$ cat src/rtl/uart_mmio_ctrl.sv
`default_nettype none
// ============================================================================
//  Module   : uart_mmio_ctrl (with helper uart_mmio_fifo)
//  Purpose  : Bus-mapped UART controller: TX/RX byte FIFOs sequencing one
//             async transmitter/receiver pair; 16550-style DATA and LSR.
//  Revision : 1.0  initial release
// ============================================================================

module uart_mmio_fifo #(
    parameter int DEPTH = 8
) (
    input  logic       clk,
    input  logic       rst,
    input  logic       i_push,
    input  logic       i_pop,
    input  logic [7:0] i_wdata,
    output logic [7:0] o_head,
    output logic       o_empty,
    output logic       o_full
);
    localparam int                 c_PTR_W    = $clog2(DEPTH);
    localparam logic [c_PTR_W-1:0] c_PTR_ONE  = c_PTR_W'(1);
    localparam logic [c_PTR_W:0]   c_CNT_ONE  = (c_PTR_W + 1)'(1);
    localparam logic [c_PTR_W:0]   c_CNT_FULL = (c_PTR_W + 1)'(DEPTH);

    logic [7:0]         r_mem [DEPTH];
    logic [c_PTR_W-1:0] r_wr_ptr;
    logic [c_PTR_W-1:0] r_rd_ptr;
    logic [c_PTR_W:0]   r_count;
    logic               w_do_push;
    logic               w_do_pop;

    assign o_empty   = (r_count == '0);
    assign o_full    = (r_count == c_CNT_FULL);
    assign w_do_pop  = i_pop && !o_empty;
    // A pop in the same cycle frees the slot, so a full FIFO still accepts.
    assign w_do_push = i_push && (!o_full || w_do_pop);
    assign o_head    = r_mem[r_rd_ptr];

    always_ff @(posedge clk or posedge rst) begin
        if (rst) begin
            r_wr_ptr <= '0;
            r_rd_ptr <= '0;
            r_count  <= '0;
        end else begin
            if (w_do_push) r_wr_ptr <= r_wr_ptr + c_PTR_ONE;
            if (w_do_pop)  r_rd_ptr <= r_rd_ptr + c_PTR_ONE;
            case ({w_do_push, w_do_pop})
                2'b10:   r_count <= r_count + c_CNT_ONE;
                2'b01:   r_count <= r_count - c_CNT_ONE;
                default: r_count <= r_count;
            endcase
        end
    end

    always_ff @(posedge clk) begin
        if (w_do_push) r_mem[r_wr_ptr] <= i_wdata;
    end
endmodule

module uart_mmio_ctrl #(
    parameter int TX_DEPTH = 8,
    parameter int RX_DEPTH = 8
) (
    input  logic       clk,
    input  logic       rst,
    input  logic       bus_en,
    input  logic       bus_we,
    input  logic [2:0] bus_addr,
    input  logic [7:0] bus_wdata,
    output logic [7:0] bus_rdata,
    output logic       bus_ack,
    output logic       tx_start,
    output logic [7:0] tx_data,
    input  logic       tx_busy,
    input  logic       rx_ready,
    input  logic [7:0] rx_data,
    output logic       rx_clear
);
    localparam logic [2:0] c_ADDR_DATA    = 3'd0;
    localparam logic [2:0] c_ADDR_LSR     = 3'd5;

    localparam logic [1:0] c_TX_IDLE      = 2'd0;
    localparam logic [1:0] c_TX_WAIT_BUSY = 2'd1;
    localparam logic [1:0] c_TX_WAIT_DONE = 2'd2;

    localparam logic [1:0] c_RX_IDLE      = 2'd0;
    localparam logic [1:0] c_RX_CLEAR     = 2'd1;
    localparam logic [1:0] c_RX_WAIT      = 2'd2;

    localparam logic [1:0] c_BUSY_TIMEOUT = 2'd3;

    logic [1:0] r_tx_state;
    logic [1:0] r_rx_state;
    logic [1:0] r_tx_wait_cnt;
    logic       r_tx_start;
    logic [7:0] r_tx_data;
    logic       r_ack;
    logic [7:0] r_rdata;
    logic       r_overrun;

    logic       w_wr_data;
    logic       w_rd_data;
    logic       w_rd_lsr;
    logic       w_tx_pop;
    logic       w_rx_pop;
    logic       w_rx_capture;
    logic       w_rx_drop;
    logic       w_tx_empty;
    logic       w_tx_full;
    logic       w_rx_empty;
    logic       w_rx_full;
    logic [7:0] w_tx_head;
    logic [7:0] w_rx_head;
    logic [7:0] w_lsr;
    logic [7:0] w_rdata_next;

    assign w_wr_data    = bus_en &&  bus_we && (bus_addr == c_ADDR_DATA);
    assign w_rd_data    = bus_en && !bus_we && (bus_addr == c_ADDR_DATA);
    assign w_rd_lsr     = bus_en && !bus_we && (bus_addr == c_ADDR_LSR);

    assign w_tx_pop     = (r_tx_state == c_TX_IDLE) && !w_tx_empty && !tx_busy;
    assign w_rx_pop     = w_rd_data && !w_rx_empty;
    assign w_rx_capture = (r_rx_state == c_RX_IDLE) && rx_ready;
    assign w_rx_drop    = w_rx_capture && w_rx_full && !w_rx_pop;

    assign w_lsr = {1'b0, w_tx_empty && (r_tx_state == c_TX_IDLE), !w_tx_full,
                    3'b000, r_overrun, !w_rx_empty};

    uart_mmio_fifo #(.DEPTH(TX_DEPTH)) u_tx_fifo (
        .clk     (clk),
        .rst     (rst),
        .i_push  (w_wr_data),
        .i_pop   (w_tx_pop),
        .i_wdata (bus_wdata),
        .o_head  (w_tx_head),
        .o_empty (w_tx_empty),
        .o_full  (w_tx_full)
    );

    uart_mmio_fifo #(.DEPTH(RX_DEPTH)) u_rx_fifo (
        .clk     (clk),
        .rst     (rst),
        .i_push  (w_rx_capture),
        .i_pop   (w_rx_pop),
        .i_wdata (rx_data),
        .o_head  (w_rx_head),
        .o_empty (w_rx_empty),
        .o_full  (w_rx_full)
    );

    always_comb begin
        w_rdata_next = 8'h00;
        if (w_rd_data && !w_rx_empty) w_rdata_next = w_rx_head;
        else if (w_rd_lsr)            w_rdata_next = w_lsr;
    end

    always_ff @(posedge clk or posedge rst) begin
        if (rst) begin
            r_ack     <= 1'b0;
            r_rdata   <= 8'h00;
            r_overrun <= 1'b0;
        end else begin
            r_ack   <= bus_en;
            r_rdata <= bus_en ? w_rdata_next : 8'h00;
            // A drop in the same cycle as the LSR read keeps the flag set.
            if (w_rx_drop)     r_overrun <= 1'b1;
            else if (w_rd_lsr) r_overrun <= 1'b0;
        end
    end

    always_ff @(posedge clk or posedge rst) begin
        if (rst) begin
            r_tx_state    <= c_TX_IDLE;
            r_tx_wait_cnt <= 2'd0;
            r_tx_start    <= 1'b0;
            r_tx_data     <= 8'h00;
        end else begin
            r_tx_start <= 1'b0;
            case (r_tx_state)
                c_TX_IDLE: begin
                    if (w_tx_pop) begin
                        r_tx_start    <= 1'b1;
                        r_tx_data     <= w_tx_head;
                        r_tx_wait_cnt <= 2'd0;
                        r_tx_state    <= c_TX_WAIT_BUSY;
                    end
                end
                c_TX_WAIT_BUSY: begin
                    // Give up after four quiet cycles so a silent transmitter cannot stall us.
                    if (tx_busy)                             r_tx_state <= c_TX_WAIT_DONE;
                    else if (r_tx_wait_cnt == c_BUSY_TIMEOUT) r_tx_state <= c_TX_IDLE;
                    else                                     r_tx_wait_cnt <= r_tx_wait_cnt + 2'd1;
                end
                c_TX_WAIT_DONE: begin
                    if (!tx_busy) r_tx_state <= c_TX_IDLE;
                end
                default: r_tx_state <= c_TX_IDLE;
            endcase
        end
    end

    always_ff @(posedge clk or posedge rst) begin
        if (rst) begin
            r_rx_state <= c_RX_IDLE;
        end else begin
            case (r_rx_state)
                c_RX_IDLE:  if (rx_ready)  r_rx_state <= c_RX_CLEAR;
                c_RX_CLEAR:                r_rx_state <= c_RX_WAIT;
                c_RX_WAIT:  if (!rx_ready) r_rx_state <= c_RX_IDLE;
                default:                   r_rx_state <= c_RX_IDLE;
            endcase
        end
    end

    assign bus_ack   = r_ack;
    assign bus_rdata = r_rdata;
    assign tx_start  = r_tx_start;
    assign tx_data   = r_tx_data;
    assign rx_clear  = (r_rx_state == c_RX_CLEAR);
endmodule

`default_nettype wire

$ cat config.mk
export PLATFORM = ihp-sg13g2
export DESIGN_NAME = uart_mmio_ctrl
export DESIGN_NICKNAME = d
export VERILOG_FILES = /design/src/rtl/uart_mmio_ctrl.sv
export SDC_FILE = /design/constraint.sdc
export NUM_CORES = 1
export LEC_CHECK = 0
export ABC_CLOCK_PERIOD_IN_PS = 2710
export BUFFER_PORTS_ARGS = -buffer_cell sg13g2_buf_4
export CORE_UTILIZATION = 60
export CTS_CLUSTER_SIZE = 5
export DETAILED_ROUTE_END_ITERATION = 16
export PLACE_DENSITY = 0.8
export REMOVE_ABC_BUFFERS = 1
export SKIP_LAST_GASP = 1
export SYNTH_ARGS = -nofsm -noshare
export SYNTH_HDL_FRONTEND = slang
export SYNTH_SLANG_ARGS = --single-unit
$ cat constraint.sdc
create_clock -name clk -period 2.71 [get_ports clk]
set_input_delay 0.1355 -clock clk [delete_from_list [all_inputs] [get_ports clk]]
set_output_delay 0.1355 -clock clk [all_outputs]
set_load 0.05 [all_outputs]
==> metrics.md, run 1 <==
| Metric | Value |
|---|---|
| Well Taps | `0` |
| Worst Hold Class | `in -> reg` |
| Share of the synthesized area in the top cell type | `57.8%` |
| Initial antenna violation count | `0` |
| DRC | `0` |
| Failing checks | `max-fanout violations` |
| Die Span X | `191 um` |
| Min-Delay Startpoint | `bus_addr[0]` |
| Post-layout power | `0.00971 W` |
| Fraction of layout cells with a size suffix above 1 | `12.0%` |
| PwrDens | `548 nW/um2` |
| First-pass GRT wire length | `36800 um` |
| Cells after Synth | `602` |
| Post-route core utilization | `75.1%` |
| Aggregate routed wire length | `22900 um` |
| Number of H-tree branching levels | `5` |
| Reg-to-Reg End | `u_tx_fifo.r_mem[3][2]` |
| Clock buffer depth | `3` |
| Layout Skew | `0.00532 ns` |
| Placed cells | `738` |
| Initial DRC Count | `347` |
| Largest area contributor in the netlist | `dfrbpq_1` |
| Reg2reg setup slack | `0.92 ns` |
| Routed Antenna Nets | `0` |
| Core footprint | `23600 um2` |
| CTS tree | `done` |
| Tmin final | `1.79 ns` |
| #FFs+latches synth | `173` |
| Xor/xnor cell area share of the yosys netlist | `1.88%` |
| Vias in the first global route | `5354` |
| MaxCap Viol Count | `0` |
| Peak Freq | `0.559 GHz` |
| Post-route setup TNS | `0 ns` |
| GRT Overall Usage | `8.70%` |
| Layout net count | `833` |
| Resized Gates After CTS | `0` |
| Ant diodes | `0` |
| Crit path capture type | `flip-flop` |
| DPL Wire Length | `16000 um` |
| Layout area overhead | `20.9%` |
| Relative slew slack | `75.2%` |
| WHS | `0.0312 ns` |
| Commonest non-fill, non-tap cell in the layout | `dfrbpq_1` |
| Actual slew at the worst max-slew pin | `0.622 ns` |
| Leading cell types in the layout, fill and taps excluded | `dfrbpq_1 (173), mux2_1 (134), tiehi (128), buf_4 (43), buf_8 (33)` |
| GP Congestion | `0.472` |
| Startpoint Class | `flip-flop` |
| Largest net degree at the start of global routing | `17` |
| Number of port buffers | `43` |
| Leak | `520 nW` |
| Root buffer cell | `buf_8` |
| Initial Utilization | `62.1%` |
| Die height | `191 um` |
| CP Data Required Time | `2.96 ns` |
| Final setup viols | `0` |
| Clk sink count | `173` |
| Simple-Gate Fraction of Synth Area | `7.81%` |
| RSZ-0062 raised after global routing | `false` |
| Crit path DAT | `2.04 ns` |
| Hold Crit Endpoint | `bus_rdata[0]` |
| Synth Area per Inst | `24.3 um2` |
| Final global-route overflow total | `0` |
| Critical R2R Launch | `r_tx_state[1]` |
| Synth Flop Type | `dfrbpq_1` |
| Post-synthesis mux area share | `24.9%` |
| Compound-cell area share of the yosys netlist | `2.85%` |
| Synth top area cells | `dfrbpq_1 (58%), mux2_1 (17%), mux4_1 (8.3%)` |
| # IOs | `44` |
| Sequential-to-total area share from yosys stat | `57.8%` |
| Row cnt | `40` |
| Critical Path Fanout Max | `8` |
| Max-fanout violation count | `1` |
| Vias/cell | `6.06` |
| Worst-skew pair later-pin latency | `0.37 ns` |
| Final Non-Filler Cells | `819` |
| Main combinational cell family by area after synthesis | `multiplexers` |
| Final Max Tran Viols | `0` |
| Unique masters post-synth | `33` |
| CP Class | `reg -> reg` |
| Final Hold Fails | `0` |
| Reg2Reg Depth | `6` |
| DR WL/cell | `28.0 um` |
| Total CTS buffers | `49` |
| Outcome | `finished, violations left` |
| Hold Crit Depth | `3` |
| DR vias | `4960` |
| Synth Cell Area | `14700 um2` |
| Synth Warn # | `1` |
| Clk slew on worst S/H paths | `0.03 ns` |
| Die area | `36600 um2` |
| First-pass DRT Iterations | `4` |
| Peak supply drop | `8.61 mV` |
| Tcrit/Tclk final | `66.1%` |
-- critical path, cell delays in order, from the launching register on --
cell      delay (ns)
dfrbpq_1        0.21
nor2_1          0.13
nand2_1         0.18
a21oi_2         0.15
buf_1           0.19
nand4_1         0.56
mux2_1          0.25
-- Yosys cell counts, types with 2 or more instances --
master	number
or2_1	3
buf_2	22
nand2_1	11
mux4_1	32
buf_1	35
nor4_1	4
inv_1	11
nand4_1	12
nand3_1	12
xor2_1	5
and2_1	4
dfrbpq_1	173
nand2b_1	5
nand3b_1	9
xnor2_1	14
mux2_1	134
or4_1	3
a21oi_1	26
nor3_1	3
buf_8	2
a221oi_1	3
and3_1	5
a22oi_1	3
nor2b_1	23
o21ai_1	10
nor2_1	24
buf_4	8
-- layer usage --
| layer | track usage, % | vias up | wire [um] |
|---|---|---|---|
| Metal1 | - | 2602 | - |
| Metal2 | 22.2 | 2263 | 12300 |
| Metal3 | 13.4 | 95 | 10000 |
| Metal4 | 0.0851 | 0 | 593 |
| Metal5 | 0 | - | 0 |
-- kinds of logic after synthesis --
| logic type | count (synthesis) |
|---|---|
| DFF | 173 |
| muxes | 166 |
| and+or+nand+nor | 121 |
| buffers and inverters | 79 |
| AOI/OAI and AO/OA | 43 |
| xor gates and xnor gates | 19 |
| other | 1 |
-- how the worst max path moves through the flow --
stage	slack, ns	startpoint	to	depth (start not counted)
after CTS	0.92	bus_en	u_rx_fifo.r_mem[4][5]	8
after global placement	0.97	bus_addr[1]	u_tx_fifo.r_mem[3][2]	7
after global routing	0.79	r_tx_state[1]	u_tx_fifo.r_mem[3][2]	6
final	0.92	r_tx_state[1]	u_tx_fifo.r_mem[3][2]	6
after floorplan	1.10	r_rx_state[0]	u_rx_fifo.r_mem[1][0]	6
after detailed placement	0.92	bus_en	u_rx_fifo.r_mem[4][6]	7
-- per-stage QoR --
step | area [um2] | worst slack (ns)
after CTS | 17700 | 0.917
final | 17700 | 0.920
after detailed placement | 15800 | 0.921
after global routing | 17700 | 0.793
after floorplan | 15000 | 1.10
after global placement | 15800 | 0.968
-- registers in the layout, indices dropped and copies added (netlist names), 3 cells and up --
| signal | count |
|---|---|
| u_rx_fifo.r_rd_ptr | 3 |
| u_tx_fifo.r_mem | 64 |
| u_rx_fifo.r_count | 4 |
| u_rx_fifo.r_mem | 64 |
| u_rx_fifo.r_wr_ptr | 3 |
| bus_rdata | 8 |
| tx_data | 8 |
| u_tx_fifo.r_count | 4 |
| u_tx_fifo.r_rd_ptr | 3 |
| u_tx_fifo.r_wr_ptr | 3 |
-- what timing repair did --
| action | 4_1_cts | 5_1_grt |
|---|---|---|
| hold buffers | 19 | 0 |
| endpoints found under the hold margin | 131 | 0 |
| setup buffers | 0 | 0 |
-- final cells by class --
class / instances / area, um2
tie: 128 / 929
clock inverter: 13 / 70.8
sequential: 173 / 8480
clock buffer: 49 / 1500
inverter: 12 / 67.1
timing repair buffer: 95 / 1180
fill: 869 / 5880
multi-input combinational: 349 / 5490
-- report_power, final --
part	internal [W]	switching (W)
Sequential	0.00463	0.000397
Clock	0.00177	0.000840
Combinational	0.00127	0.000813
Power figures use the tool's default switching activity.
==> run 2, diff against run 1 <==
Settings changed: ABC_CLOCK_PERIOD_IN_PS 2710 to 1690.
Clock period 2.71 ns to 1.69 ns, I/O delays scaled along.
==> run 2 against run 1 <==
  * The flow still finishes with violations (max-fanout violations)
  * Fmax up 11%
  * Non-clock buffer count up 17
  * Largest cell class unchanged
  * Sequential power up 60%
==> metrics.md, run 2 (synthesized netlist as in run 1, its figures left out) <==
| Metric | Value |
|---|---|
| Tmin final | `1.61 ns` |
| Final setup viols | `0` |
| First-pass DRT Iterations | `4` |
| Total CTS buffers | `49` |
| Clock buffer depth | `3` |
| Largest regs | `u_rx_fifo.r_mem: 64 flops, u_tx_fifo.r_mem: 64 flops` |
| Well Taps | `0` |
| Final Max Tran Viols | `0` |
| Row cnt | `40` |
| Hold Crit Depth | `4` |
| Final Hold Fails | `0` |
| Number of H-tree branching levels | `5` |
| DR vias | `5138` |
| Post-route core utilization | `76.0%` |
| DRC | `0` |
| MaxCap Viol Count | `0` |
| Worst-skew pair later-pin latency | `0.38 ns` |
| First-pass GRT wire length | `38000 um` |
| CP Data Required Time | `1.93 ns` |
| Post-route setup TNS | `0 ns` |
| # IOs | `44` |
| DR WL/cell | `28.8 um` |
| Startpoint Class | `flip-flop` |
| GRT Overall Usage | `9.09%` |
| Routed Antenna Nets | `0` |
| CTS tree | `done` |
| Final global-route overflow total | `0` |
| Number of port buffers | `43` |
| Vias in the first global route | `5461` |
| Placed cells | `744` |
| Vias/cell | `6.15` |
| Relative slew slack | `67.6%` |
| Crit path DAT | `1.85 ns` |
| Core footprint | `23600 um2` |
| Outcome | `finished, violations left` |
| PwrDens | `871 nW/um2` |
| Initial antenna violation count | `0` |
| Peak supply drop | `16.1 mV` |
| Failing checks | `max-fanout violations` |
| Commonest non-fill, non-tap cell in the layout | `dfrbpq_1` |
| Tcrit/Tclk final | `95.3%` |
| GP Congestion | `0.468` |
| Reg2Reg Depth | `5` |
| Actual slew at the worst max-slew pin | `0.812 ns` |
| Peak Freq | `0.621 GHz` |
| Root buffer cell | `buf_8` |
| Clk slew on worst S/H paths | `0.03 ns` |
| DPL Wire Length | `16200 um` |
| Die Span X | `191 um` |
| Fraction of layout cells with a size suffix above 1 | `13.2%` |
| Ant diodes | `0` |
| Layout net count | `850` |
| Final setup margin | `0.0798 ns` |
| WHS | `0.0296 ns` |
| CP Class | `reg -> reg` |
| Max-fanout violation count | `1` |
| Die height | `191 um` |
| Die area | `36600 um2` |
| Final Non-Filler Cells | `836` |
| Clk sink count | `173` |
| Leading cell types in the layout, fill and taps excluded | `dfrbpq_1 (173), mux2_1 (134), tiehi (128), buf_4 (52), buf_1 (36)` |
| Leak | `505 nW` |
| Critical Path Fanout Max | `8` |
| Worst Hold Class | `in -> reg` |
| Initial DRC Count | `258` |
| Initial Utilization | `62.1%` |
| Aggregate routed wire length | `24100 um` |
| Pre-CTS setup slack | `-0.0355 ns` |
| Layout area overhead | `22.3%` |
| Largest net degree at the start of global routing | `17` |
| Crit path capture type | `flip-flop` |
| Layout Skew | `0.0200 ns` |
run 2: layout make-up:
class | instances | area [um2]
inverters | 12 | 67.1
clock inverters | 13 | 70.8
multi-input cells | 349 | 5490
repair buffers | 112 | 1390
flip-flops and latches | 173 | 8480
tie cells | 128 | 929
clock buffers | 49 | 1500
fillers | 865 | 5660
run 2: per-layer routing:
metal / track usage (%) / up-vias / routed length, um
Metal1: - / 2647 / -
Metal2: 22.7 / 2339 / 12500
Metal3: 14.1 / 145 / 10500
Metal4: 0.486 / 7 / 1090
Metal5: 0 / - / 48
run 2: final timing paths:
check                         startpoint               endpoint  slack (ns)
max in group asynchronous            rst             tx_data[0]        1.25
setup reg to reg           r_tx_state[1]  u_tx_fifo.r_mem[3][0]        0.08
min in group asynchronous            rst  u_tx_fifo.r_wr_ptr[0]        0.09
setup / recovery           r_tx_state[1]  u_tx_fifo.r_mem[3][0]        0.08
hold / removal               bus_addr[2]              r_overrun        0.03
hold reg to reg                r_overrun              r_overrun        0.30
run 2: through the flow:
step	area [um2]	total power, W
after floorplan	15000	0.0105
after global placement	15900	0.0113
after detailed placement	15900	0.0114
after CTS	17900	0.0156
after global routing	17900	0.0162
final	17900	0.0156
run 2: report_power, final:
group          internal (W)  total (W)  switching (W)
clock               0.00283    0.00414        0.00131
sequential          0.00742    0.00806       0.000634
combinational       0.00206    0.00341        0.00135
total                0.0123     0.0156        0.00330
run 2: what timing repair did:
action,4_1_cts,5_1_grt
setup endpoints to repair,35,48
endpoints found under the hold margin,135,0
hold buffers,21,0
pin swaps,5,4
setup buffers,5,4
gates resized for setup,0,2
run 2: critical path, cell delays in order, from the launching register on:
cell and delay, ns:
dfrbpq_1 0.20, nor2_1 0.13, nand2_1 0.11, a21oi_2 0.09, nand4_1 0.68, mux2_1 0.27
==> run 3, diff against run 2 <==
Settings changed: ABC_CLOCK_PERIOD_IN_PS 1690 to 1580, SYNTH_HIERARCHICAL from default to 1.
Clock period 1.69 ns to 1.58 ns, I/O delays scaled along.
==> run 3 against run 2 <==
  * The run still ends with max-fanout violations unresolved
  * Critical path type unchanged
  * Flip-flop and latch count unchanged
  * Synthesized area decreased by 1.3%
  * Total power increased by 5.1%
  * Largest power group unchanged
==> metrics.md, run 3 <==
| Metric | Value |
|---|---|
| CP Data Required Time | `1.83 ns` |
| Slowest-stage cell, CP | `dfrbpq_1` |
| Actual slew at the worst max-slew pin | `0.534 ns` |
| Final global-route overflow total | `0` |
| Startpoint Class | `flip-flop` |
| Row cnt | `40` |
| Top-count cell post-synth | `dfrbpq_1` |
| Cells after Synth | `545` |
| Crit path DAT | `1.73 ns` |
| Synth Cell Area | `14500 um2` |
| CP max stage delay | `0.26 ns` |
| Leak | `479 nW` |
| Peak supply drop | `13.4 mV` |
| Commonest non-fill, non-tap cell in the layout | `dfrbpq_1` |
| Post-layout power | `0.0164 W` |
| Tcrit/Tclk final | `93.5%` |
| Worst-skew pair later-pin latency | `0.37 ns` |
| Final Hold Fails | `0` |
| Worst Hold Class | `in -> reg` |
| Aggregate routed wire length | `23700 um` |
| Fill count | `837` |
| Final setup viols | `0` |
| DR vias | `5016` |
| Failing checks | `max-fanout violations` |
| Initial Utilization | `61.9%` |
| Commonest cells post-synth | `dfrbpq_1 (173), mux2_1 (156), mux4_1 (32), nand2_1 (17)` |
| Layout net count | `839` |
| Initial DRC Count | `246` |
| Clock buffer depth | `3` |
| Max-fanout violation count | `1` |
| DR WL Metal3 | `9330 um` |
| Metal4 Wirelength | `517 um` |
| Metal2 WL | `13900 um` |
| GP Congestion | `0.473` |
| DPL Wire Length | `16300 um` |
| First-pass DRT Iterations | `4` |
| Relative slew slack | `78.7%` |
| Crit path capture type | `flip-flop` |
| Post-route setup TNS | `0 ns` |
| Number of H-tree branching levels | `5` |
| Layout area overhead | `25.5%` |
| Layout Skew | `0.00748 ns` |
| Leading cell types in the layout, fill and taps excluded | `dfrbpq_1 (173), mux2_1 (156), tiehi (128), buf_4 (46), buf_8 (35)` |
| Final Max Tran Viols | `0` |
| Vias in the first global route | `5430` |
| Die Span X | `190 um` |
| Largest net degree at the start of global routing | `17` |
| CTS tree | `done` |
| Synth Flop Type | `dfrbpq_1` |
| Largest regs | `u_rx_fifo/r_mem: 64 flops, u_tx_fifo/r_mem: 64 flops` |
| First-pass GRT wire length | `37600 um` |
| Share of the synthesized area in the top cell type | `58.6%` |
| Synth Area per Inst | `26.5 um2` |
| #FFs+latches synth | `173` |
| Routed Antenna Nets | `0` |
| Well Taps | `0` |
| Number of port buffers | `43` |
| Crit path cell chain | `nor4_2 > nor4_2 > nor4_2 > buf_1 > nor4_2 > buf_2 > mux2_1` |
| Clk slew on worst S/H paths | `0.03 ns` |
| GRT Overall Usage | `9.11%` |
| Critical Path Fanout Max | `8` |
| DRC | `0` |
| MaxCap Viol Count | `0` |
| Outcome | `finished, violations left` |
| Core footprint | `23400 um2` |
| Sequential-to-total area share from yosys stat | `58.6%` |
| CP Class | `reg -> reg` |
| Fraction of layout cells with a size suffix above 1 | `17.0%` |
| Ant diodes | `0` |
| Die height | `190 um` |
| Largest area contributor in the netlist | `dfrbpq_1` |
| Vias/cell | `6.08` |
| Synth Warn # | `5` |
| # IOs | `44` |
| Clk sink count | `173` |
| PwrDens | `904 nW/um2` |
| Post-CTS Setup Inserts | `0` |
| Unique masters post-synth | `32` |
| CP dominant cell by count | `nor4_2` |
| Synth top area cells | `dfrbpq_1 (59%), mux2_1 (20%), mux4_1 (8.4%)` |
| Tmin final | `1.48 ns` |
| Die area | `36200 um2` |
| Pre-CTS setup slack | `0.00796 ns` |
| Total CTS buffers | `49` |
| Root buffer cell | `buf_8` |
| Initial antenna violation count | `0` |
| DR WL/cell | `28.8 um` |
| RSZ-0062 raised after global routing | `false` |
| Peak Freq | `0.677 GHz` |
| Final setup margin | `0.103 ns` |
[run 3: cell types whose count changed in the layout (fill, tap and decap cells not counted), moves of 9 or more]
cell	change
nand3b_1	-9
mux2_1	+22
a21oi_1	-20
nor4_2	+15
nand4_1	-9
nor2_1	-14
nor2b_1	-10
buf_2	+15
[run 3: logic make-up after synthesis]
kind of cell	share of synthesized area, %
xor gates and xnor gates	1.10
DFF	58.6
AOI/OAI and AO/OA	1.78
other	0.100
buffers and inverters	2.27
and+or+nand+nor	8.14
muxes	28.0
[run 3: repair_timing]
item                       4_1_cts  5_1_grt
hold buffers                    20        0
setup endpoints to repair        1       31
hold endpoints to repair       140        0
gates resized for setup          1        3
gates cloned                     0        0
[run 3: critical path: cells and delay by family (launching register included)]
family                 cells  cell delay (ns)
multiplexers               1             0.20
flip-flops                 1             0.26
AND/OR/NAND/NOR            4             0.51
buffers and inverters      2             0.39
[run 3: metal layers]
metal   share of wire, %  global-route usage (%)  vias up
Metal1                 -                       -     2601
Metal2                58                    24.9     2330
Metal3                39                    12.8       85
Metal4               2.2                  0.0493        0
Metal5                 0                       0        -
[run 3: final timing paths]
check	startpoint	end	slack, ns	depth (start not counted)
max	u_rx_fifo/r_count[2]	u_rx_fifo/r_mem[2][0]	0.10	7
min in group asynchronous	rst	u_rx_fifo/r_count[3]	0.33	3
min reg2reg	u_tx_fifo/r_rd_ptr[2]	u_tx_fifo/r_rd_ptr[2]	0.28	1
max reg2reg	u_rx_fifo/r_count[2]	u_rx_fifo/r_mem[2][0]	0.10	7
max in group asynchronous	rst	bus_rdata[6]	0.73	4
min	bus_addr[2]	bus_rdata[0]	0.03	4
[run 3: metrics by stage]
step	area (um2)	util, %	cells	hold WS, ns
2_1_floorplan	15100	-	646	0.111
3_3_place_gp	16200	69.4	743	0.176
3_5_place_dp	16200	69.4	743	0.177
4_1_cts	18100	77.6	825	0.0192
5_1_grt	18200	77.7	825	0.0270
6_report	18200	77.7	825	0.0315
[run 3: area by class of cell]
class	count	area, um2	area share, %
flip-flops and latches	173	8480	46.7
multi-input cells	331	5670	31.2
clock buffers	49	1500	8.29
repair buffers	117	1430	7.88
tie cells	128	929	5.12
inverters	14	76.2	0.420
clock inverters	13	70.8	0.390
[run 3: report_power, final]
group	switching [W]	internal [W]	total, W
Combinational	0.00127	0.00217	0.00344
Sequential	0.000638	0.00786	0.00850
Clock	0.00145	0.00303	0.00448
Total	0.00335	0.0131	0.0164
